$ cat config.mk
export PLATFORM = ihp-sg13g2
export DESIGN_NAME = serial_subtractor
export DESIGN_NICKNAME = d
export VERILOG_FILES = /design/src/rtl/serial_subtractor.sv
export SDC_FILE = /design/constraint.sdc
export NUM_CORES = 1
export LEC_CHECK = 0
export BUFFER_PORTS_ARGS = -buffer_cell sg13g2_buf_2
export CAP_MARGIN = 20
export CORE_MARGIN = 25
export CORE_UTILIZATION = 52
export CTS_CLUSTER_DIAMETER = 50
export CTS_CLUSTER_SIZE = 7
export DETAILED_ROUTE_END_ITERATION = 7
export PLACE_DENSITY_LB_ADDON = 0.12
export SLEW_MARGIN = 25
export SYNTH_ARGS = -nofsm -noshare
export SYNTH_HDL_FRONTEND = slang
export SYNTH_SLANG_ARGS = --single-unit
$ cat constraint.sdc
create_clock -name i_clk -period 1.7 [get_ports i_clk]
set_clock_uncertainty 0.15 [all_clocks]
set_input_delay 0.17 -clock i_clk [delete_from_list [all_inputs] [get_ports i_clk]]
set_output_delay 0.17 -clock i_clk [all_outputs]
set_load 0.03 [all_outputs]
$ cat src/rtl/serial_subtractor.sv
// Bit-serial A - B, LSB first, one bit per clock with a borrow register between bits.
// Start accepted in IDLE or DONE; o_done pulses N+1 cycles after the accepting edge.
module serial_subtractor #(
  parameter int N = 8
) (
  input  logic         i_clk,
  input  logic         i_reset,
  input  logic         i_start,
  input  logic [N-1:0] i_a,
  input  logic [N-1:0] i_b,
  output logic         o_busy,
  output logic         o_done,
  output logic [N-1:0] o_diff,
  output logic         o_borrow,
  output logic         o_overflow
);

  localparam int CW = (N > 2) ? $clog2(N) : 1;

  typedef enum logic [1:0] {IDLE, RUN, DONE} state_t;

  state_t        state;
  logic [N-1:0]  a_sr;
  logic [N-1:0]  b_sr;
  logic [N-1:0]  res;
  logic [CW-1:0] cnt;
  logic          br;
  logic          a_msb;
  logic          b_msb;

  logic a0;
  logic b0;
  logic d;
  logic br_next;
  logic last_bit;

  assign a0       = a_sr[0];
  assign b0       = b_sr[0];
  assign d        = a0 ^ b0 ^ br;
  assign br_next  = (~a0 & b0) | (~(a0 ^ b0) & br);
  assign last_bit = (cnt == CW'(N - 1));

  always_ff @(posedge i_clk or posedge i_reset) begin
    if (i_reset) begin
      state      <= IDLE;
      a_sr       <= '0;
      b_sr       <= '0;
      res        <= '0;
      cnt        <= '0;
      br         <= 1'b0;
      a_msb      <= 1'b0;
      b_msb      <= 1'b0;
      o_busy     <= 1'b0;
      o_done     <= 1'b0;
      o_diff     <= '0;
      o_borrow   <= 1'b0;
      o_overflow <= 1'b0;
    end else begin
      case (state)
        IDLE, DONE: begin
          o_done <= 1'b0;
          if (i_start) begin
            a_sr   <= i_a;
            b_sr   <= i_b;
            a_msb  <= i_a[N-1];
            b_msb  <= i_b[N-1];
            res    <= '0;
            cnt    <= '0;
            br     <= 1'b0;
            o_busy <= 1'b1;
            state  <= RUN;
          end else begin
            o_busy <= 1'b0;
            state  <= IDLE;
          end
        end
        RUN: begin
          a_sr <= a_sr >> 1;
          b_sr <= b_sr >> 1;
          res  <= {d, res[N-1:1]};
          br   <= br_next;
          cnt  <= cnt + 1'b1;
          // Results publish only on the final bit so no partial value is ever visible.
          if (last_bit) begin
            o_diff     <= {d, res[N-1:1]};
            o_borrow   <= br_next;
            o_overflow <= (a_msb ^ b_msb) & (d ^ a_msb);
            o_busy     <= 1'b0;
            o_done     <= 1'b1;
            state      <= DONE;
          end
        end
        default: begin
          o_busy <= 1'b0;
          o_done <= 1'b0;
          state  <= IDLE;
        end
      endcase
    end
  end

endmodule

==> out/qor.yml, run 1 <==
outcome:
  status: "complete, no violations"
timing:
  drv_fanout: 0
  hold_violations: 0
  rsz0062_at_grt: "no"
  whs_ns: 0.0114
  tightestPinTransition_ns: 0.235
  fin_setup_tns_ns: 0
  post-route-period-util: 0.775
  maxSlewViolCount: 0
  maxSlewHeadroom: 0.906
  period_minus_slack_ns: 1.32
  setup_slack_ns: 0.383
  setup_violations: 0
  timing.fmax_mhz: 759
synth:
  ys_seq_area_frac: 0.605
  synth-seq-cells: 41
  syn_area_um2: 3320
  ys_top_cells_by_area: "dfrbpq_1 (60%), mux2_1 (19%), a22oi_1 (3.3%), buf_8 (2.8%), inv_1 (1.8%)"
  syn-num-nets: 159
  synth_cell_type_count: 22
  synthCells: 140
  avgSynthCellArea_um2: 23.7
  yosys.area.top_type_share: 0.605
  synth_top_cell_by_area: "dfrbpq_1"
  ys_warn_count: 1
routing:
  drt_first_iter_violations: 55
  vias: 1164
  dr_wl_metal4_um: 78
  remaining_drc_errors: 0
  drt-pass1-iter-count: 4
  wl_metal3_mm: 2.20
  wire_per_inst_um: 27.9
  routed_wl_mm: 5.49
  wl_metal2_mm: 3.22
  routed.top_layer: "Metal4"
  vias_per_cell: 5.91
  ant_nets: 0
setup_path:
  r2r_start: "o_done"
  slowest_delay_ns: 0.23
  cp-start-kind: "flop"
  critPathMaxFanout: 8
  path_cells: "nand2b_2 -> nor2_2 -> buf_1 -> mux2_1"
  required_ns: 1.66
  r2r_setup_slack_ns: 0.38
  cp-end-kind: "flop"
  r2r_end: "o_diff[7]"
  worstRegToRegCells: 4
  critPathKind: "flop to flop"
  worstPathArrival_ns: 1.27
  critPathSlowestCell: "nor2_2"
clocking:
  ctsResizeCount: 0
  cts_sinks: 41
  postCtsSetupBuffers: 0
  numCtsBuffers: 9
  clk_pin_slew_worst_paths_ns: 0.04
  clock_latency_ns: 0.23
  clk_path_buf_depth: 2
  cts_tree: "built"
  htreeDepth: 3
  root_buffer: "buf_4"
min_path:
  min_path_type: "input port to flop"
  min_to: "b_sr[3]"
  hold_depth: 3
  worstHoldStart: "i_b[3]"
pwr:
  ir_drop_uv: 5790
  p_per_area_nw_per_um2: 893
  finalPower_mw: 3.35
  p_leak_nw: 162
floorplan:
  num_rows: 20
  ios: 31
  taps: 0
  die_x_um: 130
  core_um2: 5990
  start_util: 0.555
  dieArea_um2: 16900
  die_y_um: 130
cells_and_area:
  final_util: 0.627
  final.fill_count: 298
  final_nets: 211
  stdcell_count: 197
  drive_above_1_share: 0.228
  diodes: 0
  area.growth.synth_to_final_pct: 13.1
  design_area_um2: 3760
job:
  maxCapViolations: 0
place:
  placed_cell_area_um2: 3540
  io_buffers: 30
  dp_cells: 178
  gp_congestion: 0.454
  dp_hpwl_mm: 4.20
  place_ws_ns: 0.394
global_routing:
  grt_max_degree: 9
  grtUsageTotal: 0.0471
  grt_pass1_wl_mm: 8.84
  grt_pass1_vias: 1295
  grt-ovfl-total: 0
  antenna_found_initial: 0
## synthesized netlist by cell type
cell type  count
inv_1         11
a21o_1         2
mux2_1        34
xnor2_1        2
a21oi_1        4
dfrbpq_1      41
nor2_2         2
nor2b_1        3
a21oi_2        1
buf_2          2
o21ai_1        6
nand2_1        5
a22oi_1       10
nor2_1         3
nand3b_1       1
nor2b_2        2
buf_4          1
nand2b_2       1
nand2b_1       2
nand3_1        2
buf_8          4
buf_16         1
## cell type report
class                      instances  area, um^2  area share
clock inverter                     7        38.1      0.0101
multi-input combinational         80        1080       0.288
inverter                          11        59.9      0.0159
sequential                        41        2010       0.535
timing repair buffer              49         437       0.116
clock buffer                       9         131      0.0348
## power by group
group          total, mW  internal (mW)  switching (mW)
clock network      0.431          0.207           0.224
registers           1.99           1.84           0.156
logic              0.927          0.470           0.457
## cell usage in the layout (no fill, tap or decap), drive strengths merged
cell type,netlist,layout
dlygate4sd3,0,3
xnor2,2,2
nor2,5,5
nand2b,3,3
mux2,34,34
dfrbpq,41,41
nand3b,1,1
nand2,5,5
a22oi,10,10
inv,11,18
nand3,2,2
a21oi,5,5
a21o,2,2
buf,8,55
nor2b,5,5
o21ai,6,6
## worst max-delay path, delay by kind of cell, from the launching register on
kind          cells  cell delay [ns]
mux               1             0.19
buf+inv           1             0.20
simple gates      2             0.45
flops             1             0.20
## sequential cells by signal, summed over array words and instances, names as in the netlist, 3 cells and up
register and count:
res 7, a_sr 8, b_sr 8, o_diff 8
cnt 3
## logic make-up after synthesis
family,share of synthesized area
buffers and inverters,0.0699
and+or+nand+nor,0.0590
muxes,0.186
DFF,0.605
AOI/OAI and AO/OA,0.0720
xor gates and xnor gates,0.00874
## worst max-delay path by stage
stage / start / to / slack (ns) / cells past startpoint
after floorplan: i_reset / a_msb / 0.46 / 1
after global placement: o_done / o_diff[7] / 0.46 / 4
after detailed placement: o_done / o_diff[7] / 0.39 / 4
after CTS: o_done / o_diff[7] / 0.37 / 4
after global routing: o_busy / o_diff[7] / 0.30 / 4
final: o_done / o_diff[7] / 0.38 / 4
## repair_timing
item                                    CTS  global route
hold buffers                              2             1
hold endpoints to repair                  3             1
endpoints found under the setup margin    0             0
## routing by layer
metal,vias to the layer above,track usage
Metal5,-,0
Metal4,0,0
Metal3,17,0.0676
Metal2,520,0.128
Metal1,627,-
(Power assumes the default switching activity.)
==> run 2: changes to the inputs <==
--- a/config.mk
+++ b/config.mk
@@ -5,10 +5,11 @@
 export SDC_FILE = /design/constraint.sdc
 export NUM_CORES = 1
 export LEC_CHECK = 0
+export ABC_AREA = 1
 export BUFFER_PORTS_ARGS = -buffer_cell sg13g2_buf_2
 export CAP_MARGIN = 20
 export CORE_MARGIN = 25
-export CORE_UTILIZATION = 52
+export CORE_UTILIZATION = 49
 export CTS_CLUSTER_DIAMETER = 50
 export CTS_CLUSTER_SIZE = 7
 export DETAILED_ROUTE_END_ITERATION = 7
==> constraint.sdc (replaced) <==
create_clock -name i_clk -period 1.15 [get_ports i_clk]
set_clock_uncertainty 0.15 [all_clocks]
set_input_delay 0.115 -clock i_clk [delete_from_list [all_inputs] [get_ports i_clk]]
set_output_delay 0.115 -clock i_clk [all_outputs]
set_load 0.03 [all_outputs]
==> run 2 against run 1 <==
Compared with the run above:
- setup slack got worse by 0.31 ns
- sequential share of layout area fell by 3.6 points
- power rose by 55%
- core utilization grew 4.2 points
- fmax increased by 22%
- register-to-register slack lost 0.31 ns
- highest routed layer unchanged
==> out/qor.yml, run 2 <==
outcome:
  status: "complete, no violations"
synth:
  synth_flop_cell: "dfrbpq_1"
  synth_cell_type_count: 17
  ys_top_cells_by_area: "dfrbpq_1 (64%), nand2_1 (6.9%), a221oi_1 (6.4%), o21ai_1 (6.0%), inv_1 (5.2%)"
  ys_seq_area_frac: 0.637
  ys_warn_count: 1
  synth-seq-cells: 41
  syn-num-nets: 193
  synth.most_common_cell: "dfrbpq_1"
  synthCells: 174
  synth_top_cell_by_area: "dfrbpq_1"
  synth_common_cells: "dfrbpq_1 (41), inv_1 (30), nand2_1 (30)"
  yosys.area.top_type_share: 0.637
  syn_area_um2: 3150
  avgSynthCellArea_um2: 18.1
pwr:
  seqPwrFrac: 0.573
  clkPwrFrac: 0.122
  p_switching_mw: 1.44
  combPwrFrac: 0.305
  ir_drop_uv: 12700
  p_per_area_nw_per_um2: 1290
  p_int_mw: 3.75
  p_sw_frac: 0.277
  p_leak_nw: 144
routing:
  routed_wl_mm: 5.82
  vias: 1432
  wl_metal2_mm: 3.02
  dr_wl_metal4_um: 127
  wl_metal3_mm: 2.67
  wire_per_inst_um: 22.8
  remaining_drc_errors: 0
  drt_first_iter_violations: 111
  vias_per_cell: 5.62
  drt-pass1-iter-count: 4
  routed.top_layer: "Metal4"
  ant_nets: 0
setup_path:
  critPathTopFamily: "buffers and inverters"
  path_cells: "inv_2 -> nor2_2 -> inv_2 -> nor3_2 -> buf_2 -> mux2_1"
  path_buf_inv: 3
  critPathKind: "flop to flop"
  cp-start-kind: "flop"
  cp-end-kind: "flop"
  critPathMaxFanout: 4
  critPathSlowestCell: "dfrbpq_2"
  slowest_delay_ns: 0.20
  cp_common_cell: "inv_2"
  required_ns: 1.10
  worstPathArrival_ns: 1.03
timing:
  maxSlewViolCount: 0
  timing.fmax_mhz: 929
  drv_fanout: 0
  rsz0062_at_grt: "no"
  maxSlewHeadroom: 0.911
  tightestPinTransition_ns: 0.223
  whs_ns: 0.0924
  hold_violations: 0
  setup_violations: 0
  post-route-period-util: 0.936
  period_minus_slack_ns: 1.08
  fin_setup_tns_ns: 0
clocking:
  clk_path_buf_depth: 2
  cts_tree: "built"
  root_buffer: "buf_4"
  numCtsBuffers: 9
  clk_pin_slew_worst_paths_ns: 0.05
  clock_latency_ns: 0.22
  htreeDepth: 3
  cts_sinks: 41
  postCtsSetupBuffers: 0
cells_and_area:
  diodes: 0
  layout_common_cells: "dfrbpq_1 (40), buf_2 (37), inv_1 (36)"
  final.fill_count: 312
  reg_top3: "a_sr x8, b_sr x8, o_diff x8"
  final_nets: 269
  multi_input_area_um2: 900
  area.growth.synth_to_final_pct: 28.0
  ff_latch_area_um2: 2010
  final_util: 0.670
  layout_commonest_cell: "dfrbpq_1"
  drive_above_1_share: 0.216
floorplan:
  taps: 0
  start_util: 0.523
  die_y_um: 130
  dieArea_um2: 17000
  core_um2: 6020
  die_x_um: 130
  num_rows: 20
  ios: 31
global_routing:
  grt_max_degree: 9
  antenna_found_initial: 0
  grtUsageTotal: 0.0493
  grt_pass1_wl_mm: 9.47
  grt-ovfl-total: 0
  grt_pass1_vias: 1526
min_path:
  min_path_type: "input port to flop"
place:
  io_buffers: 30
  dp_hpwl_mm: 4.38
  gp_congestion: 0.466
job:
  maxCapViolations: 0
run 2: changes by cell type after synthesis, moves of 3 or more:
cell      previous run  this run
a21oi_1              4         1
nand2_1              5        30
a22oi_1             10         1
mux2_1              34         3
inv_1               11        30
buf_1                0         6
buf_8                4         0
a221oi_1             0        14
inv_2                0         3
o21ai_1              6        21
nor3_1               0        14
nor2b_1              3         0
run 2: final timing paths:
check / start / endpoint / slack [ns] / cells after the start
min: i_start / o_busy / 0.09 / 4
min in group asynchronous: i_reset / res[2] / 0.38 / 3
max reg2reg: o_busy / o_diff[0] / 0.07 / 6
max in group asynchronous: i_reset / o_diff[0] / 0.18 / 4
max: o_busy / o_diff[0] / 0.07 / 6
min reg2reg: res[4] / res[4] / 0.14 / 2
run 2: repair_timing:
item | 4_1_cts | 5_1_grt
resized for setup | 0 | 5
hold buffers | 17 | 0
endpoints found under the hold margin | 19 | 0
endpoints found under the setup margin | 0 | 19
run 2: metrics by stage:
step                      worst slack, ns  cells  area [um^2]  power, mW
after global routing              0.00637    255         4030       5.51
after detailed placement           0.0403    222         3580       4.53
after global placement             0.0762    222         3580       4.48
final                              0.0736    255         4030       5.19
after CTS                          0.0231    255         4020       5.21
after floorplan                   -0.0223    174         3160       3.98
run 2: logic make-up (layout without fill, tap and decap cells):
| family | Yosys count | after routing | synth area share |
|---|---|---|---|
| simple gates | 53 | 53 | 0.137 |
| flops | 41 | 41 | 0.637 |
| buf+inv | 40 | 121 | 0.0771 |
| mux | 3 | 3 | 0.0173 |
| compound gates | 37 | 37 | 0.131 |
run 2: power by group through the flow:
stage	Clock [mW]	Combinational (mW)	Sequential, mW
2_1_floorplan	0	0.846	3.14
3_3_place_gp	0	1.49	2.99
3_5_place_dp	0	1.52	3.01
4_1_cts	0.654	1.58	2.98
5_1_grt	0.712	1.77	3.03
6_report	0.632	1.58	2.98
run 2: layout make-up:
| cell class | count | share of cell area |
|---|---|---|
| inverter | 33 | 0.0463 |
| clock inverter | 7 | 0.00945 |
| multi-input combinational | 93 | 0.223 |
| timing repair buffer | 72 | 0.190 |
| clock buffer | 9 | 0.0324 |
| sequential | 41 | 0.498 |
run 2: tightest hold or removal path, cell delays in order:
cell	delay (ns)
buf_2	0.06
nand2_1	0.04
buf_1	0.14
nand2_1	0.07
run 2: layer usage:
metal,global-route usage,up-vias
Metal5,0,-
Metal2,0.118,636
Metal1,-,776
Metal4,0,0
Metal3,0.0825,20
==> run 3: changes to the inputs <==
--- a/config.mk
+++ b/config.mk
@@ -7,9 +7,10 @@
 export LEC_CHECK = 0
 export ABC_AREA = 1
 export BUFFER_PORTS_ARGS = -buffer_cell sg13g2_buf_2
-export CAP_MARGIN = 20
+export CELL_PAD_IN_SITES_DETAIL_PLACEMENT = 0
+export CELL_PAD_IN_SITES_GLOBAL_PLACEMENT = 1
 export CORE_MARGIN = 25
-export CORE_UTILIZATION = 49
+export CORE_UTILIZATION = 40
 export CTS_CLUSTER_DIAMETER = 50
 export CTS_CLUSTER_SIZE = 7
 export DETAILED_ROUTE_END_ITERATION = 7
==> run 3 against run 2 <==
Compared with the run above:
- fmax is 0.74% lower
- power down 0.34%
- worst hold slack got worse by 0.041 ns
- combinational power hardly changed
- sequential share of layout area down 0.38 points
- critical path depth is 1 higher
- clock power about the same
- final cell count up 0.78%
- register-to-register slack is essentially flat
- sequential power is essentially flat
- via count decreased by 0.21%
- global-route usage fell by 0.66 points
- critical endpoint unchanged
- largest power group unchanged
- highest routed layer unchanged
==> out/qor.yml, run 3 (synthesis gave the netlist of run 2 again) <==
pwr:
  p_per_area_nw_per_um2: 1270
  p_leak_nw: 247
  ir_drop_uv: 11300
  finalPower_mw: 5.17
floorplan:
  start_util: 0.410
  dieArea_um2: 19300
  die_y_um: 139
  die_x_um: 139
  taps: 0
  ios: 31
  num_rows: 23
  core_um2: 7680
global_routing:
  grt_pass1_wl_mm: 9.26
  grt_pass1_vias: 1519
  grt-ovfl-total: 0
  top_usage_layer: "Metal2"
  antenna_found_initial: 0
  grtUsagemetal3: 0.0690
  grtUsagemetal4: 0
  grtUsageTotal: 0.0427
  grt_use_metal2: 0.106
  grt_max_degree: 9
setup_path:
  cp-end-kind: "flop"
  required_ns: 1.11
  path_buf_inv: 4
  critPathMaxFanout: 4
  cp-start-kind: "flop"
  critPathTopFamily: "buffers and inverters"
  path_cells: "inv_2 -> nor2_2 -> inv_2 -> nor3_2 -> buf_1 -> buf_2 -> mux2_1"
  critPathKind: "flop to flop"
  slowest_delay_ns: 0.19
  critPathSlowestCell: "dfrbpq_2"
  worstPathArrival_ns: 1.04
  cp_common_cell: "inv_2"
place:
  dp_hpwl_mm: 4.45
  gp_congestion: 0.492
  io_buffers: 30
routing:
  wire_per_inst_um: 22.6
  ant_nets: 0
  routed_wl_mm: 5.80
  vias: 1429
  remaining_drc_errors: 0
  drt_first_iter_violations: 81
  vias_per_cell: 5.56
  drt-pass1-iter-count: 4
timing:
  hold_violations: 0
  tightestPinTransition_ns: 0.217
  whs_ns: 0.0514
  maxSlewViolCount: 0
  rsz0062_at_grt: "no"
  fin_setup_tns_ns: 0
  post-route-period-util: 0.943
  setup_violations: 0
  maxSlewHeadroom: 0.913
  drv_fanout: 0
  timing.fmax_mhz: 922
  period_minus_slack_ns: 1.08
clocking:
  cts_sinks: 41
  clock_latency_ns: 0.23
  numCtsBuffers: 9
  htreeDepth: 3
  root_buffer: "buf_4"
  clk_pin_slew_worst_paths_ns: 0.04
  clk_path_buf_depth: 2
  cts_tree: "built"
cells_and_area:
  final_nets: 271
  area.growth.synth_to_final_pct: 29.0
  diodes: 0
  layout_commonest_cell: "dfrbpq_1"
  layout_common_cells: "dfrbpq_1 (40), buf_2 (37), inv_1 (36)"
  final_util: 0.529
  reg_top3: "a_sr x8, b_sr x8, o_diff x8"
  drive_above_1_share: 0.218
job:
  maxCapViolations: 0
outcome:
  status: "complete, no violations"
min_path:
  min_path_type: "input port to flop"
run 3: changes by cell type in the layout (fill, tap and decap cells not counted):
| cell | change |
|---|---|
| buf_1 | +1 |
| buf_8 | +1 |
run 3: final timing paths:
path,cells past startpoint,start,slack (ns),end
max,7,o_busy,0.07,o_diff[0]
min,4,i_start,0.05,o_busy
max reg2reg,7,o_busy,0.07,o_diff[0]
min reg2reg,2,o_diff[3],0.14,o_diff[3]
max in group asynchronous,4,i_reset,0.20,o_diff[0]
min in group asynchronous,3,i_reset,0.36,o_busy
run 3: worst register-to-register path: cells and delay by family (launching register included):
family                 cells  stage delay (ns)
muxes                      1             0.15
buffers and inverters      4             0.26
DFF                        1             0.19
and+or+nand+nor            2             0.22
run 3: stage by stage:
step                      setup slack (ns)  std cells  instance area [um^2]
after floorplan                    -0.0223        174                  3160
after global placement              0.0921        220                  3580
after detailed placement            0.0387        220                  3580
after CTS                          0.00287        253                  4030
after global routing               0.00982        257                  4060
final                               0.0655        257                  4060
run 3: power breakdown:
group,switching [mW],internal (mW),total [mW]
Sequential,0.161,2.82,2.98
Clock,0.329,0.306,0.635
Combinational,0.935,0.623,1.56
Total,1.42,3.75,5.17
run 3: layout make-up:
| class | count | area [um^2] |
|---|---|---|
| Inverter | 33 | 187 |
| Multi-Input combinational cell | 93 | 900 |
| Timing Repair Buffer | 74 | 798 |
| Clock buffer | 9 | 131 |
| Clock inverter | 7 | 38.1 |
| Fill cell | 447 | 3610 |
| Sequential cell | 41 | 2010 |
run 3: what timing repair did:
item,CTS,global route
endpoints found under the hold margin,19,0
hold buffers,17,0
setup endpoints to repair,0,14
setup buffers,0,4
resized for setup,0,4
run 3: layer usage:
layer / part of all wire / up-vias / wire, um
Metal4: 0.019 / 0 / 112
Metal2: 0.54 / 629 / 3130
Metal3: 0.44 / 22 / 2560
Metal1: - / 778 / -
Metal5: 0 / - / 0
